## src/rtl/extram_arb_pkg.sv

```systemverilog
// Shared definitions for the external SRAM arbiter: FSM states, grant IDs,
// bus widths and the request bundle captured at grant time.
package extram_arb_pkg;

    localparam int EXTRAM_AW = 16;
    localparam int EXTRAM_DW = 32;

    typedef enum logic [1:0] {
        ST_IDLE   = 2'd0,
        ST_ACCESS = 2'd1,
        ST_DONE   = 2'd2
    } state_e;

    localparam logic GNT_M0 = 1'b0;
    localparam logic GNT_M1 = 1'b1;

    // One requester's access as seen by the SRAM side.
    typedef struct packed {
        logic [EXTRAM_AW-1:0] addr;
        logic [EXTRAM_DW-1:0] wdata;
        logic [3:0]           wstrb;
    } ext_req_t;

    // Wait counter width; never narrower than one bit so WAIT_STATES=0 still works.
    function automatic int cnt_width(input int ws);
        if (ws < 1) begin
            return 1;
        end else begin
            return $clog2(ws + 1);
        end
    endfunction

endpackage

```

## src/rtl/extram_arbiter_rr_arb2.sv

```systemverilog
// Two-way round-robin picker. Purely combinational; the caller keeps the
// identity of the previous winner and feeds it back on last_grant.
module rr_arb2
    import extram_arb_pkg::*;
(
    input  logic [1:0] req,
    input  logic       last_grant,
    output logic       gnt_valid,
    output logic       gnt_id
);

    // Single requester wins outright; on a tie the one that did not win last time goes.
    always_comb begin
        gnt_valid = 1'b0;
        gnt_id    = GNT_M0;
        case (req)
            2'b01: begin
                gnt_valid = 1'b1;
                gnt_id    = GNT_M0;
            end
            2'b10: begin
                gnt_valid = 1'b1;
                gnt_id    = GNT_M1;
            end
            2'b11: begin
                gnt_valid = 1'b1;
                gnt_id    = ~last_grant;
            end
            default: begin
                gnt_valid = 1'b0;
                gnt_id    = GNT_M0;
            end
        endcase
    end

endmodule

```

## src/rtl/extram_arbiter.sv

```systemverilog
// Shares one external SRAM port between two 32-bit requesters. Each access is
// granted round-robin in IDLE, held on the bus for WAIT_STATES+1 cycles, and
// completed with a one-cycle ready pulse in DONE. Every bus output is a flop.
module extram_arbiter
    import extram_arb_pkg::*;
#(
    parameter int WAIT_STATES = 1
) (
    input  logic                 clk,
    input  logic                 rst,
    input  logic                 m0_valid,
    input  logic [EXTRAM_AW-1:0] m0_addr,
    input  logic [EXTRAM_DW-1:0] m0_wdata,
    input  logic [3:0]           m0_wstrb,
    output logic [EXTRAM_DW-1:0] m0_rdata,
    output logic                 m0_ready,
    input  logic                 m1_valid,
    input  logic [EXTRAM_AW-1:0] m1_addr,
    input  logic [EXTRAM_DW-1:0] m1_wdata,
    input  logic [3:0]           m1_wstrb,
    output logic [EXTRAM_DW-1:0] m1_rdata,
    output logic                 m1_ready,
    output logic [EXTRAM_AW-1:0] extram_a,
    output logic [EXTRAM_DW-1:0] extram_d_out,
    input  logic [EXTRAM_DW-1:0] extram_d_in,
    output logic                 extram_cs,
    output logic                 extram_oe,
    output logic [3:0]           extram_wstrb
);

    localparam int            CW       = cnt_width(WAIT_STATES);
    localparam logic [CW-1:0] CNT_LOAD = CW'(WAIT_STATES);

    state_e               state_q, state_d;
    logic [CW-1:0]        cnt_q, cnt_d;
    logic                 last_q, last_d;
    logic [EXTRAM_AW-1:0] a_q, a_d;
    logic [EXTRAM_DW-1:0] dout_q, dout_d;
    logic [3:0]           wstrb_q, wstrb_d;
    logic                 cs_q, cs_d;
    logic                 oe_q, oe_d;
    logic [EXTRAM_DW-1:0] rdata0_q, rdata0_d;
    logic [EXTRAM_DW-1:0] rdata1_q, rdata1_d;
    logic                 ready0_q, ready0_d;
    logic                 ready1_q, ready1_d;

    logic [1:0]           elig_s;
    logic                 gnt_valid_s;
    logic                 gnt_id_s;
    ext_req_t             m0_req_s, m1_req_s, sel_req_s;

    // A requester whose ready is currently showing has just completed and is not re-counted.
    assign elig_s    = {m1_valid & ~ready1_q, m0_valid & ~ready0_q};
    assign m0_req_s  = '{addr: m0_addr, wdata: m0_wdata, wstrb: m0_wstrb};
    assign m1_req_s  = '{addr: m1_addr, wdata: m1_wdata, wstrb: m1_wstrb};
    assign sel_req_s = (gnt_id_s == GNT_M1) ? m1_req_s : m0_req_s;

    rr_arb2 u_rr_arb2 (
        .req        (elig_s),
        .last_grant (last_q),
        .gnt_valid  (gnt_valid_s),
        .gnt_id     (gnt_id_s)
    );

    // FSM state register.
    always_ff @(posedge clk or posedge rst) begin
        if (rst) begin
            state_q <= ST_IDLE;
        end else begin
            state_q <= state_d;
        end
    end

    // FSM next-state: grant leaves IDLE, counter expiry leaves ACCESS, DONE lasts one cycle.
    always_comb begin
        state_d = state_q;
        case (state_q)
            ST_IDLE: begin
                if (gnt_valid_s) begin
                    state_d = ST_ACCESS;
                end else begin
                    state_d = ST_IDLE;
                end
            end
            ST_ACCESS: begin
                if (cnt_q == {CW{1'b0}}) begin
                    state_d = ST_DONE;
                end else begin
                    state_d = ST_ACCESS;
                end
            end
            ST_DONE: begin
                state_d = ST_IDLE;
            end
            default: begin
                state_d = ST_IDLE;
            end
        endcase
    end

    // Next values for the bus, counter, grant memory, read data and ready flops.
    always_comb begin
        cnt_d    = cnt_q;
        last_d   = last_q;
        a_d      = a_q;
        dout_d   = dout_q;
        wstrb_d  = wstrb_q;
        cs_d     = cs_q;
        oe_d     = oe_q;
        rdata0_d = rdata0_q;
        rdata1_d = rdata1_q;
        ready0_d = 1'b0;
        ready1_d = 1'b0;
        case (state_q)
            ST_IDLE: begin
                if (gnt_valid_s) begin
                    a_d     = sel_req_s.addr;
                    dout_d  = sel_req_s.wdata;
                    wstrb_d = sel_req_s.wstrb;
                    cs_d    = 1'b1;
                    oe_d    = (sel_req_s.wstrb == 4'b0000);
                    cnt_d   = CNT_LOAD;
                    last_d  = gnt_id_s;
                end else begin
                    a_d     = {EXTRAM_AW{1'b0}};
                    dout_d  = {EXTRAM_DW{1'b0}};
                    wstrb_d = 4'b0000;
                    cs_d    = 1'b0;
                    oe_d    = 1'b0;
                end
            end
            ST_ACCESS: begin
                if (cnt_q != {CW{1'b0}}) begin
                    cnt_d = cnt_q - CW'(1'b1);
                end else begin
                    // Last access cycle: capture read data and release the bus.
                    if (oe_q && (last_q == GNT_M1)) begin
                        rdata1_d = extram_d_in;
                    end else if (oe_q) begin
                        rdata0_d = extram_d_in;
                    end else begin
                        rdata0_d = rdata0_q;
                        rdata1_d = rdata1_q;
                    end
                    if (last_q == GNT_M1) begin
                        ready1_d = 1'b1;
                    end else begin
                        ready0_d = 1'b1;
                    end
                    cs_d    = 1'b0;
                    oe_d    = 1'b0;
                    wstrb_d = 4'b0000;
                end
            end
            ST_DONE: begin
                cs_d    = 1'b0;
                oe_d    = 1'b0;
                wstrb_d = 4'b0000;
            end
            default: begin
                cs_d    = 1'b0;
                oe_d    = 1'b0;
                wstrb_d = 4'b0000;
            end
        endcase
    end

    // Datapath and output registers; reset drops the bus immediately and forgets any access.
    always_ff @(posedge clk or posedge rst) begin
        if (rst) begin
            cnt_q    <= {CW{1'b0}};
            last_q   <= GNT_M1;
            a_q      <= {EXTRAM_AW{1'b0}};
            dout_q   <= {EXTRAM_DW{1'b0}};
            wstrb_q  <= 4'b0000;
            cs_q     <= 1'b0;
            oe_q     <= 1'b0;
            rdata0_q <= {EXTRAM_DW{1'b0}};
            rdata1_q <= {EXTRAM_DW{1'b0}};
            ready0_q <= 1'b0;
            ready1_q <= 1'b0;
        end else begin
            cnt_q    <= cnt_d;
            last_q   <= last_d;
            a_q      <= a_d;
            dout_q   <= dout_d;
            wstrb_q  <= wstrb_d;
            cs_q     <= cs_d;
            oe_q     <= oe_d;
            rdata0_q <= rdata0_d;
            rdata1_q <= rdata1_d;
            ready0_q <= ready0_d;
            ready1_q <= ready1_d;
        end
    end

    assign m0_rdata     = rdata0_q;
    assign m1_rdata     = rdata1_q;
    assign m0_ready     = ready0_q;
    assign m1_ready     = ready1_q;
    assign extram_a     = a_q;
    assign extram_d_out = dout_q;
    assign extram_wstrb = wstrb_q;
    assign extram_cs    = cs_q;
    assign extram_oe    = oe_q;

endmodule
```

## config.mk

```make
export PLATFORM = ihp-sg13g2
export DESIGN_NAME = extram_arbiter
export DESIGN_NICKNAME = d
export VERILOG_FILES = /design/src/rtl/extram_arb_pkg.sv /design/src/rtl/extram_arbiter_rr_arb2.sv /design/src/rtl/extram_arbiter.sv
export SDC_FILE = /design/constraint.sdc
export NUM_CORES = 1
export LEC_CHECK = 0
export BUFFER_PORTS_ARGS = -buffer_cell sg13g2_buf_2
export CAP_MARGIN = 20
export CORE_AREA = 18 18 159 162
export CTS_CLUSTER_DIAMETER = 200
export DETAILED_ROUTE_END_ITERATION = 8
export DIE_AREA = 0 0 177 180
export PLACE_DENSITY = 0.86
export RECOVER_POWER = 100
export SYNTH_ARGS = -nofsm -noshare
export SYNTH_HDL_FRONTEND = slang
export SYNTH_SLANG_ARGS = --single-unit
```

## constraint.sdc

```tcl
create_clock -name clk -period 5.2 [get_ports clk]
set_input_delay 0.78 -clock clk [delete_from_list [all_inputs] [get_ports clk]]
set_output_delay 0.78 -clock clk [all_outputs]
set_load 0.005 [all_outputs]
```

After elaboration in Yosys (flattened, before gate mapping)
Cells that the tools add are included.
{"block": "op_classes", "reduce_logical": 9, "n_mux": 25, "n_eq_ne": 6, "n_addsub": 1, "n_bitwise": 7}
{"cell": "52-bit two-way mux", "count": 1}
{"cell": "32-bit two-way mux", "count": 1}
{"cell": "16-bit two-way mux", "count": 1}
{"cell": "1-bit two-way mux", "count": 13}
{"cell": "4-bit two-way mux", "count": 2}
{"cell": "1-bit case mux with 2 select lines", "count": 4}
{"cell": "4-bit case mux with 2 select lines", "count": 1}
{"cell": "1-bit NOT", "count": 5}
{"cell": "2-bit by 1-bit == test with 1-bit output, second input constant", "count": 2}
{"cell": "2-bit == test, second input constant", "count": 2}
{"cell": "4-bit zero test", "count": 1}
{"cell": "2-bit != test, second input constant", "count": 2}
{"cell": "2-bit case mux with 2 select lines", "count": 1}
{"cell": "2-bit AND reduction", "count": 2}
{"cell": "4-bit AND reduction", "count": 1}
{"cell": "3-bit AND reduction", "count": 1}
{"cell": "3-bit OR reduction", "count": 1}
{"cell": "1-bit AND", "count": 2}
{"cell": "2-bit zero test", "count": 1}
{"cell": "2-bit two-way mux", "count": 1}
{"cell": "2-bit nonzero test", "count": 1}
{"cell": "1-bit logical AND", "count": 1}
{"cell": "1-bit subtractor, second input constant", "count": 1}
{"block": "totals", "register_bits": 124, "word_cells": 60, "inputBits": 140, "out_inout_bits": 120}

Longest topological paths before layout
Gate-level depths: netlist of run 1.
{"block": "logic_depth", "depth_word": 8, "depth_mapped": 7, "mapped_depth_nobuf": 4}

Cells and area by module
Synthesis of run 1 repeated with hierarchy kept, for this count alone.
{"block": "hier_totals", "cells_unflattened": 462, "area_unflattened_um2": 9792.3}
{"module": "extram_arbiter", "cells_per_inst": 459, "area_each_um2": 9768.7, "seq_area_each_um2": 6074.6, "n_inst": 1}
{"module": "rr_arb2", "cells_per_inst": 3, "area_each_um2": 23.6, "seq_area_each_um2": 0.0, "n_inst": 1}

Worst setup path before layout of run 1
Ideal clock, no wire load.
{"block": "synth_timing", "path_type": "input to register", "startpoint": "input m0_valid", "endpoint": "register a_q[0], in the netlist extram_a[0]", "arrival_time_ns": 1.498, "setup_time_ns": 0.122, "setup_slack_ns": 3.580, "stages": 7, "required_ns": 5.078, "cell_sequence": "nor2b_1 > buf_2 > a21o_1 > buf_8 > buf_8 > mux2_1 > mux2_1"}
{"block": "synth_via", "elab_chain_len": 5}
{"item": "from (decl)", "line": "extram_arbiter.sv:11", "source": "input logic m0_valid,"}
{"item": "1-bit AND *", "line": "extram_arbiter.sv:53", "source": "assign elig_s = {m1_valid & ~ready1_q, m0_valid & ~ready0_q};"}
{"item": "2-bit == test / 2-bit by 1-bit == test with 1-bit output (equally long branches)", "line": "extram_arbiter_rr_arb2.sv:16", "source": "case (req)"}
{"item": "1-bit case mux with 2 select lines / 3-bit OR reduction (equally long branches)"}
{"item": "52-bit two-way mux / 1-bit two-way mux (equally long branches)", "line": "extram_arbiter.sv:56, extram_arbiter_rr_arb2.sv:16"}
{"item": "16-bit two-way mux *", "line": "extram_arbiter.sv:116", "source": "if (gnt_valid_s) begin"}
{"item": "to (signal assigned)", "line": "extram_arbiter.sv:173", "source": "a_q <= {EXTRAM_AW{1'b0}};"}
{"item": "to (decl)", "line": "extram_arbiter.sv:37", "source": "logic [EXTRAM_AW-1:0] a_q, a_d;"}
Every way passes the cells marked *; elsewhere a longest branch is shown, timed or not.
A chain may end at the register's enable or synchronous reset.

Worst setup path after layout of run 1
{"block": "layout_timing", "startpoint": "input m0_valid", "endpoint": "register a_q[1], in the netlist extram_a[1]"}
The elaborated chain is that of the path after synthesis.

==> results of run 1 <==
## metal layers
metal,vias up,global-route usage
Metal5,-,0
Metal4,0,0.00221
Metal3,44,0.145
Metal2,1940,0.270
Metal1,2165,-
## cells by family (layout without fill, tap and decap cells)
kind of cell | after synthesis | in the layout | share of synthesized area
flops | 124 | 124 | 0.587
compound gates | 10 | 10 | 0.0112
buf+inv | 29 | 366 | 0.0489
mux | 165 | 165 | 0.289
simple gates | 71 | 71 | 0.0630
## power breakdown
| group | total (mW) | internal (mW) | switching (mW) |
|---|---|---|---|
| Clock | 1.27 | 0.911 | 0.362 |
| Combinational | 0.915 | 0.541 | 0.375 |
| Sequential | 1.97 | 1.84 | 0.135 |
## critical path, cell delays in order
cell     delay (ns)
buf_1          0.06
nor2b_1        0.30
a21o_1         0.32
buf_1          0.23
buf_1          0.22
buf_1          0.21
buf_1          0.24
mux2_1         0.22
mux2_1         0.11
## Yosys cell counts, drive strengths merged
cell type	instances	area share
buf	26	0.047
a21o	7	0.0086
nor2	4	0.0028
or2	2	0.0018
nand2b	2	0.0018
and3	1	0.0012
nand3	1	0.00088
nor4	2	0.0021
dfrbpq	124	0.59
a21oi	3	0.0026
mux2	165	0.29
and2	56	0.049
nor2b	3	0.0033
inv	3	0.0016
## layout make-up
| cell class | count | share of cell area |
|---|---|---|
| inverters | 3 | 0.00118 |
| flip-flops and latches | 124 | 0.438 |
| repair buffers | 310 | 0.180 |
| clock buffers | 49 | 0.108 |
| multi-input cells | 246 | 0.271 |
| clock inverters | 4 | 0.00157 |
## flip-flops by register name, summed over array words and instances (netlist names)
name	flops
extram_d_out	32
m0_rdata	32
m1_rdata	32
extram_a	16
extram_wstrb	4
state_q	2
cnt_q	1
extram_cs	1
extram_oe	1
last_q	1
m0_ready	1
m1_ready	1
## stage by stage
step	util	std cells	setup WS, ns	cell area, um^2
after floorplan	-	399	2.09	10300
after global placement	0.639	683	2.54	12600
after detailed placement	0.639	683	2.41	12600
after CTS	0.717	736	2.73	14100
after global routing	0.705	736	2.60	13900
final	0.705	736	2.74	13900
## worst paths after layout
kind | cells after the start | slack (ns) | endpoint
worst max-delay path | 9 | 2.74 | extram_a[1]$_DFFE_PP0P_
max in group asynchronous | 7 | 3.26 | extram_cs$_DFFE_PP0P_
worst min-delay path | 1 | 0.31 | m0_rdata[24]$_DFFE_PP0P_
min in group asynchronous | 2 | 0.77 | extram_a[1]$_DFFE_PP0P_
worst max register to register | 8 | 3.08 | extram_a[1]$_DFFE_PP0P_
worst min register to register | 1 | 0.31 | m0_rdata[24]$_DFFE_PP0P_
==> reports/metrics.csv, run 1 <==
metric,value,unit
status,"finished, violations left",
violations,fanout limit,
drt_wl_total,24200,um
clock-sinks,124,
drv_fanout,1,
crit_path_start,m0_valid,
ys_seq_elements,124,
ctsResizeCount,0,
die-height,180,um
syn-num-nets,539,
r2r_start,m0_ready$_DFF_PP0_,
fillers,863,
multi_input_area,0.00375,mm^2
grt_start_max_net_pins,17,
drt_iter0_markers,185,
max_freq,407,MHz
rows,37,
crit_path_end_kind,flop,
seq_area_frac_synth,0.587,
rsz0062_at_grt,false,
syn_area,0.0103,mm^2
htreeDepth,5,
worstPathArrival,2.69,ns
synth_cell_types,19,
max-cap-violations,0,
tns,0,ns
hold_viol_final,0,
fin_nets,874,
yosys_warnings,1,
routed.top_layer,Metal4,
clockBufferDepth,3,
io_pins,260,
peakVddDrop,2830,uV
diodes,0,
grt_pass1_vias,4562,
place.gp.congestion,0.591,
cts_hold_buf,0,
syn_area_per_cell,25.9,um^2
drt_pre_antenna_iters,4,
drtAntennaViolNets,0,
core,0.0197,mm^2
mostFrequentLayoutCells,"173 x buf_1, 165 x mux2_1, 137 x buf_2",
insertion_delay,0.35,ns
fp.dieArea,0.0319,mm^2
place_hpwl,19400,um
cts_root_buffer,buf_8,
hp-class,reg2reg,
regArea,0.00607,mm^2
area_growth,34.1,%
worstHoldStart,m0_rdata[24]$_DFFE_PP0P_,
totalPowerFinal,4.16,mW
postSynthCellCount,399,
cts_made_buffers,49,
layout_min_cycle_time,2.46,ns
slew_viol_final,0,
post-cts-setup-buffers,0,
vias,4149,
via_per_inst,5.64,
fin_worst_hold_slack,0.312,ns
grt_usage,0.101,
p_leak,485,nW
cts_tree,built,
taps,0,
fin_crit_sh,0.473,
final-setup-viol-count,0,
wl_per_cell,32.9,um
drive_gt1_frac,0.253,
slew_headroom,0.810,
wirelength_metal2,14300,um
antenna_found_initial,0,
layout_commonest_cell,buf_1,
clkTransAtPathRegs,0.02,ns
finClkSkew,0.00631,ns
wl_metal3,9620,um
port_buffers,259,
initial_core_util,0.526,
worst_slew_pin_slew,0.476,ns
grt_pass1_wl,36100,um
required,5.44,ns
wl_metal4,308,um
startpoint_type,primary input,
worstSetupPathType,in2reg,
path_max_fanout,8,
globalRouteOverflowTotal,0,
power_density,300,mW/mm^2
drc,0,
dieWidth,177,um
No activity file was read; power rests on OpenSTA's default activity.
==> run 2, diff against run 1 <==
Settings changed: CORE_AREA 18 18 159 162 to 18 18 165 168, DIE_AREA 0 0 177 180 to 0 0 183 186, PLACE_DENSITY 0.86 to 0.8.
Clock period 5.2 ns to 2.5 ns, I/O delays scaled along.
==> run 2 against run 1 <==
The flow still finishes with violations (fanout limit). Cell count is 0.14% higher. First-iteration DRC count is 3.2% higher. Register-to-register slack worse by 2.2 ns. Worst setup slack worse by 1.9 ns. Via count is 0.12% higher. Total power is 110% higher. Non-clock buffer count is 1 higher. Critical path depth is 3 lower. Global-route usage is 0.67 points lower. Core utilization is 6.2 points lower. Largest power group unchanged. Highest routed layer unchanged.
==> reports/metrics.csv, run 2 (synthesis results as in run 1) <==
metric,value,unit,change
post-cts-setup-buffers,0,,unchanged
slew_headroom,0.832,,was 0.810
place.gp.congestion,0.558,,was 0.591
r2r_setup_slack,0.84,ns,was 3.08 ns
clockBufferDepth,3,,unchanged
globalRouteOverflowTotal,0,,unchanged
peakVddDrop,5970,uV,was 2830 uV
required,2.74,ns,was 5.44 ns
wl_metal4,378,um,was 308 um
clock-sinks,124,,unchanged
drive_gt1_frac,0.258,,was 0.253
grt_pass1_vias,4559,,"was 4,562"
drc,0,,unchanged
cts_tree,built,,unchanged
drv_fanout,1,,unchanged
mostFrequentLayoutCells,"170 x buf_1, 165 x mux2_1, 141 x buf_2",,"was 173 x buf_1, 165 x mux2_1, 137 x buf_2"
antenna_found_initial,0,,unchanged
violations,fanout limit,,unchanged
finClkSkew,0.00562,ns,was 0.00631 ns
path_max_fanout,8,,unchanged
status,"finished, violations left",,unchanged
grt_pass1_wl,35600,um,"was 36,100 um"
cp_cell_sequence,"nor2b_1, a21o_1, buf_1, buf_1, mux2_1, mux2_1",,"was buf_1, nor2b_1, a21o_1, buf_1, buf_1, buf_1, buf_1, mux2_1, mux2_1"
design_area,0.0139,mm^2,about the same
wl_per_cell,32.8,um,was 32.9 um
layout_min_cycle_time,1.66,ns,
drt_pre_antenna_iters,4,,unchanged
worstSetupPathType,reg2reg,,was in2reg
layout_commonest_cell,buf_1,,unchanged
initial_core_util,0.479,,was 0.526
diodes,0,,unchanged
grt_start_max_net_pins,17,,unchanged
p_leak,594,nW,was 485 nW
area_growth,34.2,%,was 34.1%
dieWidth,183,um,was 177 um
via_per_inst,5.64,,about the same
drt_iter0_markers,191,,was 185
hold_viol_final,0,,unchanged
clkTransAtPathRegs,0.02,ns,about the same
taps,0,,unchanged
grt_usage,0.0943,,was 0.101
startpoint_type,flop,,was primary input
place_hpwl,19500,um,"was 19,400 um"
cts_made_buffers,49,,unchanged
core,0.0216,mm^2,was 0.0197 mm^2
max-cap-violations,0,,unchanged
max_freq,603,MHz,
htreeDepth,5,,unchanged
die-height,186,um,was 180 um
worst_path_max_delay_cell,a21o_1,,unchanged
wl_metal3,9310,um,was 9620 um
vias,4154,,"was 4,149"
rows,39,,was 37
final-setup-viol-count,0,,unchanged
port_buffers,259,,unchanged
fin_nets,875,,was 874
drt_wl_total,24200,um,about the same
cts_hold_buf,0,,unchanged
fin_crit_sh,0.663,,
worstPathArrival,1.90,ns,was 2.69 ns
hp-class,in2reg,,was reg2reg
power_density,623,mW/mm^2,was 300 mW/mm^2
cts_root_buffer,buf_8,,unchanged
drtAntennaViolNets,0,,unchanged
io_pins,260,,unchanged
placed_cell_area,0.0126,mm^2,about the same
critPathMaxStageDelay,0.28,ns,was 0.32 ns
wirelength_metal2,14500,um,"was 14,300 um"
worst_slew_pin_slew,0.421,ns,was 0.476 ns
slew_viol_final,0,,unchanged
insertion_delay,0.36,ns,was 0.35 ns
fin_worst_hold_slack,0.214,ns,was 0.312 ns
rsz0062_at_grt,false,,unchanged
tns,0,ns,unchanged
fillers,1050,,was 863
ctsResizeCount,0,,unchanged
crit_path_end_kind,flop,,unchanged
fp.dieArea,0.0340,mm^2,was 0.0319 mm^2
## run 2: cell count changes in the layout (fill, tap and decap cells not counted)
cell | previous run | this run
buf_1 | 173 | 170
buf_2 | 137 | 141
## run 2: worst paths after layout
kind | startpoint | to | cells after the start
worst max-delay path | m0_ready$_DFF_PP0_ | extram_d_out[28]$_DFFE_PP0P_ | 6
worst min-delay path | extram_d_in[2] | m1_rdata[2]$_DFFE_PP0P_ | 2
worst max register to register | m0_ready$_DFF_PP0_ | extram_d_out[28]$_DFFE_PP0P_ | 6
worst min register to register | last_q$_DFFE_PP1P_ | m0_ready$_DFF_PP0_ | 1
max in group asynchronous | rst | state_q[1]$_DFF_PP0_ | 5
min in group asynchronous | rst | m0_rdata[28]$_DFFE_PP0P_ | 2
## run 2: layer usage
| layer | GRT usage | vias up | share of wire |
|---|---|---|---|
| Metal1 | - | 2171 | - |
| Metal2 | 0.263 | 1940 | 0.60 |
| Metal3 | 0.131 | 43 | 0.39 |
| Metal4 | 0.000808 | 0 | 0.016 |
| Metal5 | 0 | - | 0 |
## run 2: critical path, delay by kind of cell, from the launching register on
| family | cells | cell delay (ns) |
|---|---|---|
| multiplexers | 2 | 0.34 |
| AO/OA/AOI/OAI | 1 | 0.28 |
| AND/OR/NAND/NOR | 1 | 0.27 |
| flip-flops | 1 | 0.20 |
| buffers and inverters | 2 | 0.44 |
## run 2: area by class of cell
| class | instances | area [um^2] | area share |
|---|---|---|---|
| flip-flops and latches | 124 | 6070 | 0.438 |
| multi-input cells | 246 | 3750 | 0.270 |
| repair buffers | 311 | 2510 | 0.181 |
| clock buffers | 49 | 1500 | 0.108 |
| clock inverters | 4 | 21.8 | 0.00157 |
| inverters | 3 | 16.3 | 0.00118 |
## run 2: through the flow
step	util	total power, mW	cells	setup slack, ns
6_report	0.643	8.65	737	0.841
5_1_grt	0.643	9.01	737	0.693
4_1_cts	0.654	8.87	737	0.876
3_5_place_dp	0.583	6.21	684	0.622
3_3_place_gp	0.583	6.14	684	0.705
2_1_floorplan	-	5.29	399	0.830
## run 2: where the power goes
part / switching, mW / internal, mW
registers: 0.284 / 3.82
clock network: 0.746 / 1.90
logic: 0.770 / 1.13
total: 1.80 / 6.85
==> run 3, diff against run 2 <==
Settings changed: CORE_AREA 18 18 165 168 to 18 18 171 174, DIE_AREA 0 0 183 186 to 0 0 189 192, PLACE_DENSITY 0.8 to 0.78.
Clock period 2.5 ns to 1.4 ns, I/O delays scaled along.
==> run 3 against run 2 <==
The flow still finishes with violations (fanout limit). First-iteration DRC count decreased by 17%. Register-to-register slack got worse by 0.71 ns. Critical path depth decreased by 1. Critical path type unchanged. Largest power group unchanged.
==> reports/metrics.csv, run 3 (synthesis results as in run 1) <==
metric,value,unit,change
status,"finished, violations left",,unchanged
violations,fanout limit,,unchanged
crit_buf_inv,1,,was 2
cts_root_buffer,buf_8,,unchanged
dieWidth,189,um,was 183 um
drt_pre_antenna_iters,4,,unchanged
clock-sinks,124,,unchanged
peakVddDrop,6210,uV,was 5970 uV
startpoint_type,flop,,unchanged
cts_tree,built,,unchanged
final-setup-viol-count,0,,unchanged
worstSetupPathType,reg2reg,,unchanged
place.gp.congestion,0.584,,was 0.558
insertion_delay,0.37,ns,was 0.36 ns
crit_path_start,state_q[0]$_DFF_PP0_,,was m0_ready$_DFF_PP0_
worstPathArrival,1.52,ns,was 1.90 ns
grt_pass1_wl,35200,um,"was 35,600 um"
fin_worst_hold_slack,0.0406,ns,was 0.214 ns
worstHoldStart,extram_d_in[7],,was extram_d_in[2]
wl_metal3,9910,um,was 9310 um
path_max_fanout,8,,unchanged
clockBufferDepth,3,,unchanged
crit_path_end_kind,flop,,unchanged
grt_start_max_net_pins,17,,unchanged
crit_top_cell,nor2b_2,,
hp-class,in2reg,,unchanged
drt_iter0_markers,159,,was 191
vias,4255,,"was 4,154"
regArea,0.00607,mm^2,unchanged
tns,0,ns,unchanged
mostFrequentLayoutCells,"168 x buf_1, 165 x mux2_1, 151 x buf_2",,"was 170 x buf_1, 165 x mux2_1, 141 x buf_2"
drv_fanout,1,,unchanged
cp_cell_sequence,"nor2b_2, nor2b_2, and3_1, buf_2, mux2_1",,"was nor2b_1, a21o_1, buf_1, buf_1, mux2_1, mux2_1"
slew_headroom,0.864,,was 0.832
port_buffers,259,,unchanged
fillers,1211,,"was 1,050"
slew_viol_final,0,,unchanged
taps,0,,unchanged
hold_viol_final,0,,unchanged
fp.dieArea,0.0363,mm^2,was 0.0340 mm^2
initial_core_util,0.437,,was 0.479
max_freq,787,MHz,was 603 MHz
htreeDepth,5,,unchanged
post-cts-setup-buffers,0,,unchanged
power_density,1090,mW/mm^2,was 623 mW/mm^2
rsz0062_at_grt,false,,unchanged
diodes,0,,unchanged
core,0.0237,mm^2,was 0.0216 mm^2
stdcell_count,764,,was 737
drtAntennaViolNets,0,,unchanged
place_inst,694,,was 684
area_growth,38.1,%,was 34.2%
io_pins,260,,unchanged
wl_metal4,263,um,was 378 um
required,1.65,ns,was 2.74 ns
layout_min_cycle_time,1.27,ns,was 1.66 ns
multi_input_area,0.00376,mm^2,was 0.00375 mm^2
worst_slew_pin_slew,0.341,ns,was 0.421 ns
drc,0,,unchanged
worst_path_max_delay_cell,and3_1,,was a21o_1
wirelength_metal2,14200,um,"was 14,500 um"
grt_usage,0.0876,,was 0.0943
die-height,192,um,was 186 um
r2r_start,state_q[0]$_DFF_PP0_,,was m0_ready$_DFF_PP0_
grt_pass1_vias,4631,,"was 4,559"
pre_cts_ws,0.0584,ns,was 0.622 ns
setup_slack,0.129,ns,was 0.841 ns
place_hpwl,19700,um,"was 19,500 um"
drive_gt1_frac,0.267,,was 0.258
wl_per_cell,32.0,um,was 32.8 um
cts_made_buffers,49,,unchanged
critPathMaxStageDelay,0.25,ns,was 0.28 ns
via_per_inst,5.57,,was 5.64
globalRouteOverflowTotal,0,,unchanged
antenna_found_initial,0,,unchanged
clkTransAtPathRegs,0.02,ns,about the same
p_leak,702,nW,was 594 nW
finClkSkew,0.0129,ns,was 0.00562 ns
max-cap-violations,0,,unchanged
layout_commonest_cell,buf_1,,unchanged
rows,41,,was 39
fin_nets,902,,was 875
fin_crit_sh,0.908,,was 0.663
drt_wl_total,24400,um,"was 24,200 um"
totalPowerFinal,15.5,mW,was 8.65 mW
critical-path-top-delay-family,simple AND/OR/NAND/NOR gates,,was buffers and inverters
run 3: cell types whose count changed in the layout (fill, tap and decap cells not counted):
| cell | delta |
|---|---|
| buf_1 | -2 |
| buf_2 | +10 |
| buf_4 | +1 |
| buf_8 | +1 |
| dlygate4sd3_1 | +17 |
| nor2b_1 | -2 |
| nor2b_2 | +2 |
run 3: path summary, 6_finish.rpt:
check	slack [ns]	depth (start not counted)	to
worst min-delay path	0.04	2	m1_rdata[7]$_DFFE_PP0P_
worst max-delay path	0.13	5	m1_rdata[24]$_DFFE_PP0P_
worst min register to register	0.30	1	m0_ready$_DFF_PP0_
max in group asynchronous	0.65	4	m1_rdata[9]$_DFFE_PP0P_
min in group asynchronous	0.43	3	extram_d_out[7]$_DFFE_PP0P_
worst max register to register	0.13	5	m1_rdata[24]$_DFFE_PP0P_
run 3: per-stage QoR:
step,util,cell area [um^2]
floorplan,-,10300
finish,0.604,14300
global placement,0.538,12700
global route,0.604,14300
CTS,0.602,14200
detailed placement,0.538,12700
run 3: report_power, final:
part / internal, mW / switching [mW]
Sequential: 6.83 / 0.481
Clock: 3.39 / 1.31
Combinational: 2.09 / 1.44
Total: 12.3 / 3.23
run 3: worst register-to-register path, stage delays in order, from the launching register on:
cell	delay, ns
dfrbpq_1	0.20
nor2b_2	0.14
nor2b_2	0.16
and3_1	0.25
buf_2	0.21
mux2_1	0.20
run 3: cell type report:
type | instances | area share
clock buffers | 49 | 0.105
clock inverters | 4 | 0.00152
inverters | 3 | 0.00114
multi-input cells | 246 | 0.263
flip-flops and latches | 124 | 0.425
repair buffers | 338 | 0.203
run 3: what timing repair did:
item / 4_1_cts / 5_1_grt
endpoints found under the hold margin: 0 / 23
endpoints found under the setup margin: 0 / 7
gates resized for setup: 0 / 2
hold buffers: 0 / 17
run 3: routing by layer:
layer	part of all wire	up-vias	global-route usage
Metal1	-	2217	-
Metal2	0.58	1983	0.232
Metal3	0.41	52	0.131
Metal4	0.011	3	0.000754
Metal5	0.0025	-	0
